$ cat src/rtl/cpu_clk_reset_gen.sv
// cpu_clk_reset_gen: 65C02 phi2 clock divider and debounced CPU reset sequencer.
//
// Ports:
//   clk_50       in  fabric clock; all state updates on its rising edge
//   rst_n        in  asynchronous active-low reset
//   button_reset in  raw board button, active-low, asynchronous to clk_50
//   cpu_phi2     out registered CPU clock, 50% duty, period 2*DIV_HALF cycles
//   cpu_resb     out registered CPU reset, active-low
//   phi2_rise    out one-cycle strobe in the first clk_50 cycle with cpu_phi2 high
//   phi2_fall    out one-cycle strobe in the first clk_50 cycle with cpu_phi2 low
module cpu_clk_reset_gen #(
    parameter int DIV_HALF          = 12,
    parameter int DEBOUNCE_CYCLES   = 65536,
    parameter int RESET_PHI2_CYCLES = 8
) (
    input  logic clk_50,
    input  logic rst_n,
    input  logic button_reset,
    output logic cpu_phi2,
    output logic cpu_resb,
    output logic phi2_rise,
    output logic phi2_fall
);
    localparam int DW = $clog2(DIV_HALF);
    localparam int BW = $clog2(DEBOUNCE_CYCLES);
    localparam int HW = $clog2(RESET_PHI2_CYCLES);
    localparam logic [DW-1:0] DIV_MAX  = DW'(DIV_HALF - 1);
    localparam logic [BW-1:0] DB_MAX   = BW'(DEBOUNCE_CYCLES - 1);
    localparam logic [HW-1:0] HOLD_MAX = HW'(RESET_PHI2_CYCLES - 1);

    typedef enum logic {HOLD, RUN} state_t;

    logic [DW-1:0] div_q, div_d;
    logic          phi2_q, phi2_d;
    logic          rise_q, rise_d;
    logic          fall_q, fall_d;
    logic [1:0]    sync_q, sync_d;
    logic [BW-1:0] db_cnt_q, db_cnt_d;
    logic          btn_db_q, btn_db_d;
    logic [HW-1:0] hold_q, hold_d;
    state_t        state_q, state_d;
    logic          resb_q, resb_d;
    logic          wrap, differ, db_done, btn_ok;

    always_comb begin
        wrap     = div_q == DIV_MAX;
        div_d    = wrap ? '0 : div_q + DW'(1);
        phi2_d   = phi2_q ^ wrap;
        rise_d   = wrap & ~phi2_q;
        fall_d   = wrap & phi2_q;
        sync_d   = {sync_q[0], button_reset};
        differ   = sync_q[1] != btn_db_q;
        db_done  = differ && db_cnt_q == DB_MAX;
        db_cnt_d = (differ && !db_done) ? db_cnt_q + BW'(1) : '0;
        btn_db_d = db_done ? sync_q[1] : btn_db_q;
        // Counting needs the button released both now and after this edge, so a
        // release coinciding with a fall is not counted and a press coinciding
        // with the final fall keeps the CPU in reset.
        btn_ok   = btn_db_q & btn_db_d;
        state_d  = state_q;
        hold_d   = hold_q;
        unique case (state_q)
            HOLD: begin
                if (!btn_ok) begin
                    hold_d = '0;
                end else if (fall_d) begin
                    state_d = hold_q == HOLD_MAX ? RUN : HOLD;
                    hold_d  = hold_q == HOLD_MAX ? '0 : hold_q + HW'(1);
                end
            end
            RUN: begin
                if (!btn_db_q) begin
                    state_d = HOLD;
                    hold_d  = '0;
                end
            end
            default: begin
                state_d = HOLD;
                hold_d  = '0;
            end
        endcase
        resb_d = state_d == RUN;
    end

    always_ff @(posedge clk_50 or negedge rst_n) begin
        if (!rst_n) begin
            div_q    <= '0;
            phi2_q   <= 1'b0;
            rise_q   <= 1'b0;
            fall_q   <= 1'b0;
            sync_q   <= 2'b11;
            db_cnt_q <= '0;
            btn_db_q <= 1'b0;
            hold_q   <= '0;
            state_q  <= HOLD;
            resb_q   <= 1'b0;
        end else begin
            div_q    <= div_d;
            phi2_q   <= phi2_d;
            rise_q   <= rise_d;
            fall_q   <= fall_d;
            sync_q   <= sync_d;
            db_cnt_q <= db_cnt_d;
            btn_db_q <= btn_db_d;
            hold_q   <= hold_d;
            state_q  <= state_d;
            resb_q   <= resb_d;
        end
    end

    assign cpu_phi2  = phi2_q;
    assign cpu_resb  = resb_q;
    assign phi2_rise = rise_q;
    assign phi2_fall = fall_q;
endmodule
$ cat config.mk
export PLATFORM = ihp-sg13g2
export DESIGN_NAME = cpu_clk_reset_gen
export DESIGN_NICKNAME = d
export VERILOG_FILES = /design/src/rtl/cpu_clk_reset_gen.sv
export SDC_FILE = /design/constraint.sdc
export NUM_CORES = 1
export LEC_CHECK = 0
export BUFFER_PORTS_ARGS = -buffer_cell sg13g2_buf_4
export CORE_MARGIN = 25
export CORE_UTILIZATION = 30
export CTS_BUF_LIST = sg13g2_buf_4
export CTS_CLUSTER_DIAMETER = 100
export CTS_CLUSTER_SIZE = 5
export DETAILED_ROUTE_END_ITERATION = 8
export GPL_ROUTABILITY_DRIVEN = 0
export PLACE_DENSITY = 0.55
export SYNTH_ARGS = -nofsm -noshare
export SYNTH_HDL_FRONTEND = slang
export SYNTH_SLANG_ARGS = --single-unit
$ cat constraint.sdc
create_clock -name clk_50 -period 2.5 [get_ports clk_50]
set_input_delay 0.125 -clock clk_50 [delete_from_list [all_inputs] [get_ports clk_50]]
set_output_delay 0.125 -clock clk_50 [all_outputs]
set_load 0.05 [all_outputs]
==> results of run 1 <==
==> worst max-delay path: stages, from the launching register on <==
cell,delay [ns]
dfrbpq_1,0.24
and4_1,0.29
nand4_1,0.36
or3_1,0.23
a21oi_1,0.09
==> Yosys cell counts <==
| library cell | number |
|---|---|
| nand3b_1 | 1 |
| a221oi_1 | 2 |
| dfrbpq_1 | 30 |
| xor2_1 | 10 |
| and2_1 | 3 |
| and4_1 | 2 |
| a21oi_1 | 3 |
| nand2b_1 | 4 |
| a21o_1 | 1 |
| or2_1 | 1 |
| nor4_2 | 1 |
| a22oi_1 | 2 |
| o21ai_1 | 6 |
| mux2_1 | 1 |
| nor2_1 | 17 |
| inv_1 | 7 |
| nor2b_1 | 1 |
| nor3_1 | 3 |
| nand3_1 | 6 |
| buf_8 | 1 |
| buf_1 | 1 |
| or3_1 | 3 |
| buf_2 | 1 |
| and4_2 | 1 |
| nor4_1 | 1 |
| and3_1 | 2 |
| nand2_1 | 9 |
| nand4_1 | 9 |
| xnor2_1 | 5 |
| buf_4 | 1 |
==> power groups by stage <==
stage	Sequential, mW	Combinational (mW)	Clock [mW]
finish	0.655	0.0153	0.243
global route	0.655	0.0178	0.276
CTS	0.655	0.0159	0.252
detailed placement	0.662	0.0158	0
global placement	0.662	0.0151	0
floorplan	0.662	0.00546	0
==> logic make-up after synthesis <==
logic type             Yosys count
AO/OA/AOI/OAI                   14
XOR/XNOR                        15
buffers and inverters           11
flip-flops                      30
multiplexers                     1
AND/OR/NAND/NOR                 64
==> cell type report <==
type | instances | area, µm² | share of cell area (%)
multi-input cells | 94 | 985.2 | 35.63
inverters | 7 | 38.10 | 1.378
flip-flops and latches | 30 | 1470 | 53.15
clock inverters | 2 | 10.89 | 0.3937
clock buffers | 9 | 130.6 | 4.724
repair buffers | 12 | 130.6 | 4.724
==> layer usage <==
metal	share of wire [%]	GRT usage (%)
Metal2	57	7.694
Metal3	41	4.096
Metal4	2.0	0
Metal5	0	0
==> through the flow <==
| stage | util, % | hold slack (ns) | setup WS, ns |
|---|---|---|---|
| after global placement | 32.92 | 0.1859 | 1.273 |
| after detailed placement | 32.92 | 0.1856 | 1.177 |
| after floorplan | - | 0.1758 | 1.478 |
| final | 34.69 | 0.02577 | 1.153 |
| after CTS | 34.69 | 0.01587 | 1.160 |
| after global routing | 34.69 | 0.003378 | 1.040 |
==> flip-flops by register name, summed over array words and instances, names as in the netlist <==
signal	count
btn_db_q	1
cpu_phi2	1
cpu_resb	1
db_cnt_q	16
div_q	4
hold_q	3
phi2_fall	1
phi2_rise	1
sync_q	2
==> worst max-delay path by stage <==
stage                          startpoint                     end  slack (ns)  cells after the start
finish              db_cnt_q[0]$_DFF_PN0_  db_cnt_q[15]$_DFF_PN0_        1.15                      4
global route        db_cnt_q[0]$_DFF_PN0_  db_cnt_q[15]$_DFF_PN0_        1.04                      4
CTS                 db_cnt_q[0]$_DFF_PN0_  db_cnt_q[15]$_DFF_PN0_        1.16                      4
detailed placement  db_cnt_q[0]$_DFF_PN0_  db_cnt_q[15]$_DFF_PN0_        1.18                      4
global placement    db_cnt_q[0]$_DFF_PN0_  db_cnt_q[15]$_DFF_PN0_        1.27                      4
floorplan           db_cnt_q[0]$_DFF_PN0_  db_cnt_q[15]$_DFF_PN0_        1.48                      6
==> results_dict.tcl, run 1 <==
set metrics [dict create \
    post-cts-setup-buffers 0 \
    yosysWarnings 1 \
    core_area_um2 7971 \
    p_total_uw 913.6 \
    p_int_uw 790.7 \
    ys_types 30 \
    overflow 0 \
    grt_max_degree 9 \
    worstMarginPinSlew_ns 0.3556 \
    fin_area_um2 2765 \
    crit_path_start_kind "flip-flop" \
    setup_viol 0 \
    cts_buffers 9 \
    ir_worst_vdd_uv 1763 \
    fin_skew_ns 0.003587 \
    nNetsFinal 157 \
    syn_nets 138 \
    die_x_um 142.2 \
    htreeDepth 3 \
    swShare_pct 13.41 \
    routed_via_density 6.461 \
    dpl_cell_area_um2 2624 \
    place_inst 143 \
    numPortBuffers 6 \
    syn-instance-count 135 \
    synth_compound_area_share_pct 5.695 \
    fin_setup_tns_ns 0 \
    grt_pass1_vias 1008 \
    rrSetupSlack_ns 1.15 \
    cts_tree "done" \
    antenna_found_initial 0 \
    synth-simple-area-share_pct 23.72 \
    critPathArrivalTime_ns 1.43 \
    dp_hpwl_um 2631 \
    cts_repair_resize_count 0 \
    wl_metal2_um 2015 \
    slew_headroom_pct 85.82 \
    min_from "button_reset" \
    leakage_nw 333.4 \
    fin_crit_ns 1.347 \
    wl_per_cell_um 22.84 \
    layout_common_cells "dfrbpq_1 (30), nor2_1 (17), buf_4 (15)" \
    critPathKind "flip-flop to flip-flop" \
    ant_nets 0 \
    synth.area.top_cells "dfrbpq_1 (58%), xor2_1 (5.7%), nor2_1 (4.8%)" \
    cap_violations 0 \
    via_count 995 \
    min_path_type "input pin to flip-flop" \
    status "finished, final reports clean" \
    p_clk_share_pct 26.6 \
    synth_area_per_cell_um2 18.87 \
    final_common_cell "dfrbpq_1" \
    reg2reg_from "db_cnt_q[0]$_DFF_PN0_" \
    required_ns 2.58 \
    fill_cells 522 \
    drt_iter0_markers 45 \
    drc 0 \
    synth_seq_cells 30 \
    die_height_um 142.2 \
    slew_viol_final 0 \
    hold_violations 0 \
    end_kind "flip-flop" \
    insertedDiodeCount 0 \
    rows 23 \
    synth_comb_area_leader "simple AND/OR/NAND/NOR gates" \
    cts_buffer_depth 2 \
    fmax_mhz 742.2 \
    root_buffer "buf_4" \
    p_per_area_nw_per_um2 330.4 \
    start_util_pct 31.96 \
    cp_max_fo 8 \
    route.metal3.wl_um 1430 \
    hold_buffers 0 \
    synth_xor_area_share_pct 8.547 \
    synth_mux_area_share_pct 0.7123 \
    metal4_length_um 72 \
    clkTransAtPathRegs_ns 0.04 \
    drv_fanout 0 \
    drive_gt1_share_pct 11.04 \
    rsz0062_at_grt "false" \
    cts.sinks 30 \
    rr_endpoint "db_cnt_q[15]$_DFF_PN0_" \
    synth_top_area_cell "dfrbpq_1" \
    grt_usage_pct 2.839 \
    ys_seq_area_share_pct 57.69 \
    hold-path-cell-count 2 \
    yosysTopAreaCellShare_pct 57.69 \
    totalWireLength_um 3518 \
    firstDrtPassIters 5 \
    ios 7 \
    syn_area_um2 2547 \
    power.net_switching_uw 122.5 \
    fp.dieArea_um2 20210 \
    n_tap_cell 0 \
    p_seq_share_pct 71.7 \
    grt_pass1_wl_um 6026 \
    min_delay_worst_endpoint "sync_q[0]$_DFF_PN1_" \
    areaGrowthSynthToFinish_pct 8.547 \
    clk_latency_ns 0.22 \
    ff2ff_path_depth 4 \
    p_comb_share_pct 1.7 \
    fin_cells 154 \
    finalCritPeriodShare_pct 53.89 \
]
Power figures use the tool's default switching activity.
==> run 2, diff against run 1 <==
--- a/config.mk
+++ b/config.mk
@@ -5,6 +5,7 @@
 export SDC_FILE = /design/constraint.sdc
 export NUM_CORES = 1
 export LEC_CHECK = 0
+export ABC_AREA = 1
 export BUFFER_PORTS_ARGS = -buffer_cell sg13g2_buf_4
 export CORE_MARGIN = 25
 export CORE_UTILIZATION = 30
==> constraint.sdc (replaced) <==
create_clock -name clk_50 -period 1.4 [get_ports clk_50]
set_input_delay 0.07 -clock clk_50 [delete_from_list [all_inputs] [get_ports clk_50]]
set_output_delay 0.07 -clock clk_50 [all_outputs]
set_load 0.05 [all_outputs]
==> run 2 against run 1 <==
  * The flow now finishes with violations (negative setup slack)
  * Clock-buffer cell count unchanged
  * Fmax shrank 10%
  * Register-to-register slack got worse by 1.3 ns
  * Non-clock buffer count up 20
  * Combinational power grew to 2.9 times the previous value
  * Largest power group unchanged
==> results_dict.tcl, run 2 <==
set metrics [dict create \
    status "complete, but fails checks" \
    violations "negative setup slack" \
    ys_types 15 \
    cp_slowest_cell "dfrbpq_2" \
    layout_common_cells "dfrbpq_1 (26), inv_1 (23), nor2_1 (21)" \
    crit_path_start_kind "flip-flop" \
    metal4_length_um 109 \
    dp_hpwl_um 2495 \
    route.metal3.wl_um 1529 \
    reg_top3 "db_cnt_q x16, div_q x4, hold_q x3" \
    cp_max_fo 3 \
    die_height_um 139.1 \
    synth.area.top_cells "dfrbpq_1 (62%), nor2_1 (7.3%), nand2_1 (6.4%)" \
    layout_setup_ws_ns -0.1011 \
    cts_buffers 9 \
    die_x_um 139.1 \
    slew_headroom_pct 90.73 \
    clk_latency_ns 0.22 \
    drt_iter0_markers 66 \
    synth_area_per_cell_um2 17.02 \
    insertedDiodeCount 0 \
    critPathArrivalTime_ns 1.60 \
    n_tap_cell 0 \
    path_buf_inv 1 \
    post-place-ws_ns -0.09888 \
    fin_area_um2 2932 \
    grt_pass1_vias 1032 \
    areaGrowthSynthToFinish_pct 23.08 \
    routed_via_density 5.544 \
    start_util_pct 31.03 \
    fp.dieArea_um2 19350 \
    totalWireLength_um 3695 \
    largest_register_ff_count 16 \
    worstMarginPinSlew_ns 0.2325 \
    antenna_found_initial 0 \
    final_common_cell "dfrbpq_1" \
    required_ns 1.50 \
    synth_seq_cells 30 \
    fin_crit_ns 1.501 \
    min_path_type "input pin to async pin" \
    root_buffer "buf_4" \
    leakage_nw 310.0 \
    hold_violations 0 \
    numPortBuffers 6 \
    synth_ff_type "dfrbpq_1" \
    overflow 0 \
    multi_input_area_um2 854.6 \
    fmax_mhz 666.2 \
    fill_cells 481 \
    register_area_um2 1477 \
    wl_per_cell_um 20.30 \
    regMostFlops "db_cnt_q" \
    critPathKind "flip-flop to flip-flop" \
    cts_tree "done" \
    core_area_um2 7679 \
    ys_seq_area_share_pct 61.69 \
    syn-instance-count 140 \
    grt_pass1_wl_um 5961 \
    ant_nets 0 \
    ios 7 \
    htreeDepth 3 \
    syn_area_um2 2382 \
    netlist_top_cells_count "dfrbpq_1 (30), inv_1 (24), nor2_1 (24), nand2_1 (21), nor3_1 (13)" \
    yosysWarnings 1 \
    via_count 1009 \
    yosysTopAreaCellShare_pct 61.69 \
    syn_nets 143 \
    slew_viol_final 0 \
    synth_top_area_cell "dfrbpq_1" \
    finalCritPeriodShare_pct 107.2 \
    clkTransAtPathRegs_ns 0.04 \
    nNetsFinal 185 \
    cts.sinks 30 \
    dpl_cell_area_um2 2642 \
    p_total_mw 1.662 \
    cp_cell_sequence "nand2_2 > nor3_2 > nand4_1 > nor3_2 > nand4_1 > nor3_2 > nand4_1 > buf_2 > nand2_2 > nor2b_2 > nor2b_2 > nand2_1 > nand2_1" \
    p_per_area_nw_per_um2 566.8 \
    grt_max_degree 9 \
    end_kind "flip-flop" \
    setup_viol 17 \
    drv_fanout 0 \
    cts_buffer_depth 2 \
    cpPeakStageDelay_ns 0.19 \
    cap_violations 0 \
    rows 23 \
    firstDrtPassIters 4 \
    drc 0 \
    crit_family "simple AND/OR/NAND/NOR gates" \
    grt_usage_pct 2.872 \
    yosysMostFrequentCell "dfrbpq_1" \
    rsz0062_at_grt "true" \
    ir_worst_vdd_uv 4407 \
    wl_metal2_um 2056 \
    fin_skew_ns 0.004572 \
    drive_gt1_share_pct 28.02 \
]
## run 2: layer usage
layer / part of all wire (%) / track usage, % / vias to the layer above
Metal1: - / - / 547
Metal3: 41 / 4.503 / 17
Metal4: 2.9 / 0.07042 / 0
Metal2: 56 / 7.230 / 445
Metal5: 0 / 0 / -
## run 2: through the flow
stage	hold slack [ns]	utilization (%)	instances	TNS (ns)
floorplan	0.1208	-	140	-1.241
global placement	0.1859	34.40	163	-0.1362
detailed placement	0.1877	34.40	163	-0.6016
CTS	0.03834	37.15	179	-0.2407
global route	0.02715	38.19	182	-4.444
finish	0.05132	38.19	182	-1.309
## run 2: final cells by class
| type | instances | share of cell area (%) |
|---|---|---|
| multi-input cells | 85 | 29.15 |
| clock inverters | 2 | 0.3713 |
| inverters | 24 | 4.641 |
| clock buffers | 9 | 4.455 |
| repair buffers | 32 | 11.01 |
| flip-flops and latches | 30 | 50.37 |
## run 2: final timing paths
check / from / end / slack (ns) / depth (start not counted)
max: db_cnt_q[0]$_DFF_PN0_ / hold_q[0]$_DFFE_PN0P_ / -0.10 / 13
min: rst_n / db_cnt_q[15]$_DFF_PN0_ / 0.05 / 1
max reg2reg: db_cnt_q[0]$_DFF_PN0_ / hold_q[0]$_DFFE_PN0P_ / -0.10 / 13
min reg2reg: sync_q[0]$_DFF_PN1_ / sync_q[1]$_DFF_PN1_ / 0.20 / 0
max in group asynchronous: rst_n / db_cnt_q[2]$_DFF_PN0_ / 1.05 / 2
min in group clk_50: sync_q[0]$_DFF_PN1_ / sync_q[1]$_DFF_PN1_ / 0.20 / 0
## run 2: what timing repair did
action,4_1_cts,5_1_grt
pin swaps,2,2
resized for setup,5,13
endpoints found under the hold margin,1,0
endpoints found under the setup margin,12,19
hold buffers,1,0
setup buffers,4,5
## run 2: worst reg2reg max path, delay by kind of cell (launching register included)
kind                   cells  stage delay (ns)
AND/OR/NAND/NOR           12             1.08
flip-flops                 1             0.19
buffers and inverters      1             0.11
## run 2: cells by family after synthesis
| family | share of synthesized area [%] |
|---|---|
| xor+xnor | 3.046 |
| compound gates | 2.666 |
| flops | 61.69 |
| simple gates | 26.12 |
| buf+inv | 6.474 |
## run 2: power by group
| group | internal (mW) | switching [mW] |
|---|---|---|
| Clock | 0.239 | 0.211 |
| Combinational | 0.0185 | 0.0258 |
| Sequential | 1.16 | 0.00299 |
==> run 3, diff against run 2 <==
--- a/config.mk
+++ b/config.mk
@@ -15,6 +15,7 @@
 export DETAILED_ROUTE_END_ITERATION = 8
 export GPL_ROUTABILITY_DRIVEN = 0
 export PLACE_DENSITY = 0.55
+export SETUP_SLACK_MARGIN = 0.2
 export SYNTH_ARGS = -nofsm -noshare
 export SYNTH_HDL_FRONTEND = slang
 export SYNTH_SLANG_ARGS = --single-unit
==> run 3 against run 2 <==
  * Routed wire length decreased by 4.9%
  * The run still ends with negative setup slack unresolved
  * Largest cell class unchanged
  * Setup slack got worse by 0.032 ns
  * Sequential share of layout area shrank 1.9 points
  * Fmax decreased by 2.1%
  * Combinational power fell by 2%
  * Critical path type unchanged
  * Sequential cell count stayed put
  * Non-clock buffer count rose by 7
  * Clock-buffer cell count is the same
  * Critical path depth unchanged
  * Clock skew is essentially flat
==> results_dict.tcl, run 3 (synthesized netlist as in run 2, its figures left out) <==
set metrics [dict create \
    status "complete, but fails checks" \
    violations "negative setup slack" \
    drive_gt1_share_pct 30.41 \
    antenna_found_initial 0 \
    fp.dieArea_um2 19350 \
    core_area_um2 7679 \
    layout_common_cells "dfrbpq_1 (28), inv_1 (26), buf_1 (24)" \
    finalCritPeriodShare_pct 109.5 \
    ios 7 \
    numPortBuffers 6 \
    cp_slowest_cell "dfrbpq_2" \
    regMostFlops "db_cnt_q" \
    fin_area_um2 3041 \
    rows 23 \
    hold_slack_ns 0.05399 \
    grt_usage_pct 2.775 \
    crit_path_start_kind "flip-flop" \
    p_int_mw 1.431 \
    layout_setup_ws_ns -0.1328 \
    p_seq_share_pct 69.7 \
    htreeDepth 3 \
    root_buffer "buf_4" \
    route.metal3.wl_um 1481 \
    drt_iter0_markers 51 \
    drc 0 \
    dp_hpwl_um 2401 \
    grt_max_degree 9 \
    drv_fanout 0 \
    rsz0062_at_grt "true" \
    setup_viol 18 \
    wl_per_cell_um 18.12 \
    start_util_pct 31.03 \
    slew_headroom_pct 90.57 \
    firstDrtPassIters 3 \
    min_path_type "input pin to async pin" \
    fmax_mhz 652.4 \
    via_count 1022 \
    metal4_length_um 84 \
    top_layer "Metal4" \
    cts_tree "done" \
    wl_metal2_um 1950 \
    end_kind "flip-flop" \
    final_common_cell "dfrbpq_1" \
    areaGrowthSynthToFinish_pct 27.65 \
    nNetsFinal 192 \
    p_clk_share_pct 27.7 \
    critPathArrivalTime_ns 1.63 \
    cts.sinks 30 \
    cp_cell_sequence "nand2_2 > nor3_2 > nand4_1 > nor3_2 > nand4_1 > nor3_2 > buf_2 > nand2_2 > nor2_2 > inv_2 > nand2_2 > buf_8 > nor3_1" \
    clkTransAtPathRegs_ns 0.04 \
    die_height_um 139.1 \
    cp_max_fo 8 \
    grt_pass1_vias 1069 \
    critPathKind "flip-flop to flip-flop" \
    reg_top3 "db_cnt_q x16, div_q x4, hold_q x3" \
    cpPeakStageDelay_ns 0.19 \
    cts_buffers 9 \
    slew_viol_final 0 \
    worstMarginPinSlew_ns 0.2364 \
    fin_setup_tns_ns -1.833 \
    totalWireLength_um 3515 \
    fin_skew_ns 0.004778 \
    hold_violations 0 \
    grt_pass1_wl_um 5983 \
    p_per_area_nw_per_um2 549.9 \
    clk_latency_ns 0.21 \
    required_ns 1.50 \
    insertedDiodeCount 0 \
    swShare_pct 14.39 \
    ir_worst_vdd_uv 3247 \
    fin_crit_ns 1.533 \
    n_tap_cell 0 \
    cts_buffer_depth 2 \
    cap_violations 0 \
    largest_register_ff_count 16 \
    multi_input_area_um2 876.4 \
    dpl_cell_area_um2 2665 \
    overflow 0 \
    die_x_um 139.1 \
    register_area_um2 1473 \
    leakage_nw 304.0 \
    power.net_switching_uw 240.6 \
    routed_via_density 5.268 \
    p_comb_share_pct 2.6 \
    ant_nets 0 \
    fill_cells 478 \
]
## run 3: cell count changes in the layout (fill, tap and decap cells not counted), moves of 2 or more
cell	change
buf_1	+4
buf_2	+3
dfrbpq_1	+2
dfrbpq_2	-2
inv_1	+3
nand2_1	-2
nand2_2	+2
nor2_1	-2
nor2_2	+2
## run 3: metrics by stage
stage | power, mW | setup WS (ns) | std cells | utilization (%)
2_1_floorplan | 1.191 | -0.1230 | 140 | -
3_3_place_gp | 1.213 | -0.03017 | 166 | 34.71
3_5_place_dp | 1.214 | -0.1108 | 166 | 34.71
4_1_cts | 1.686 | -0.07186 | 191 | 38.52
5_1_grt | 1.734 | -0.2731 | 194 | 39.60
6_report | 1.672 | -0.1328 | 194 | 39.60
## run 3: power groups by stage
stage,Clock (mW),Sequential (mW),Combinational [mW]
after global routing,0.521,1.17,0.0483
after detailed placement,0,1.18,0.0364
after floorplan,0,1.18,0.0126
after global placement,0,1.18,0.0356
after CTS,0.480,1.16,0.0413
final,0.463,1.17,0.0432
## run 3: final cells by class
class	instances	share of cell area, %
clock buffers	9	4.296
clock inverters	7	1.253
inverters	24	4.714
multi-input cells	85	28.82
flip-flops and latches	30	48.45
repair buffers	39	12.47
## run 3: worst paths after layout
path                                       startpoint                      to  slack, ns  cells past startpoint
min in group clk_50               sync_q[0]$_DFF_PN1_     sync_q[1]$_DFF_PN1_       0.19                      0
worst min register to register    sync_q[0]$_DFF_PN1_     sync_q[1]$_DFF_PN1_       0.19                      0
max in group asynchronous                       rst_n  db_cnt_q[14]$_DFF_PN0_       0.92                      3
worst min-delay path                            rst_n      btn_db_q$_DFF_PN0_       0.05                      1
worst max-delay path            db_cnt_q[0]$_DFF_PN0_   db_cnt_q[2]$_DFF_PN0_      -0.13                     13
worst max register to register  db_cnt_q[0]$_DFF_PN0_   db_cnt_q[2]$_DFF_PN0_      -0.13                     13
## run 3: per-layer routing
metal | track usage (%) | up-vias
Metal3 | 4.503 | 10
Metal4 | 0.04695 | 0
Metal5 | 0 | -
Metal2 | 6.808 | 448
Metal1 | - | 564
## run 3: timing repair
action / 4_1_cts / 5_1_grt
pin swaps: 3 / 2
hold buffers: 1 / 0
endpoints found under the setup margin: 20 / 21
gates resized for setup: 9 / 18
setup buffers: 8 / 3
hold endpoints to repair: 1 / 0
## run 3: critical path: cells and delay by family (launching register included)
family | cells | cell delay [ns]
simple gates | 10 | 0.95
flops | 1 | 0.19
buf+inv | 3 | 0.27
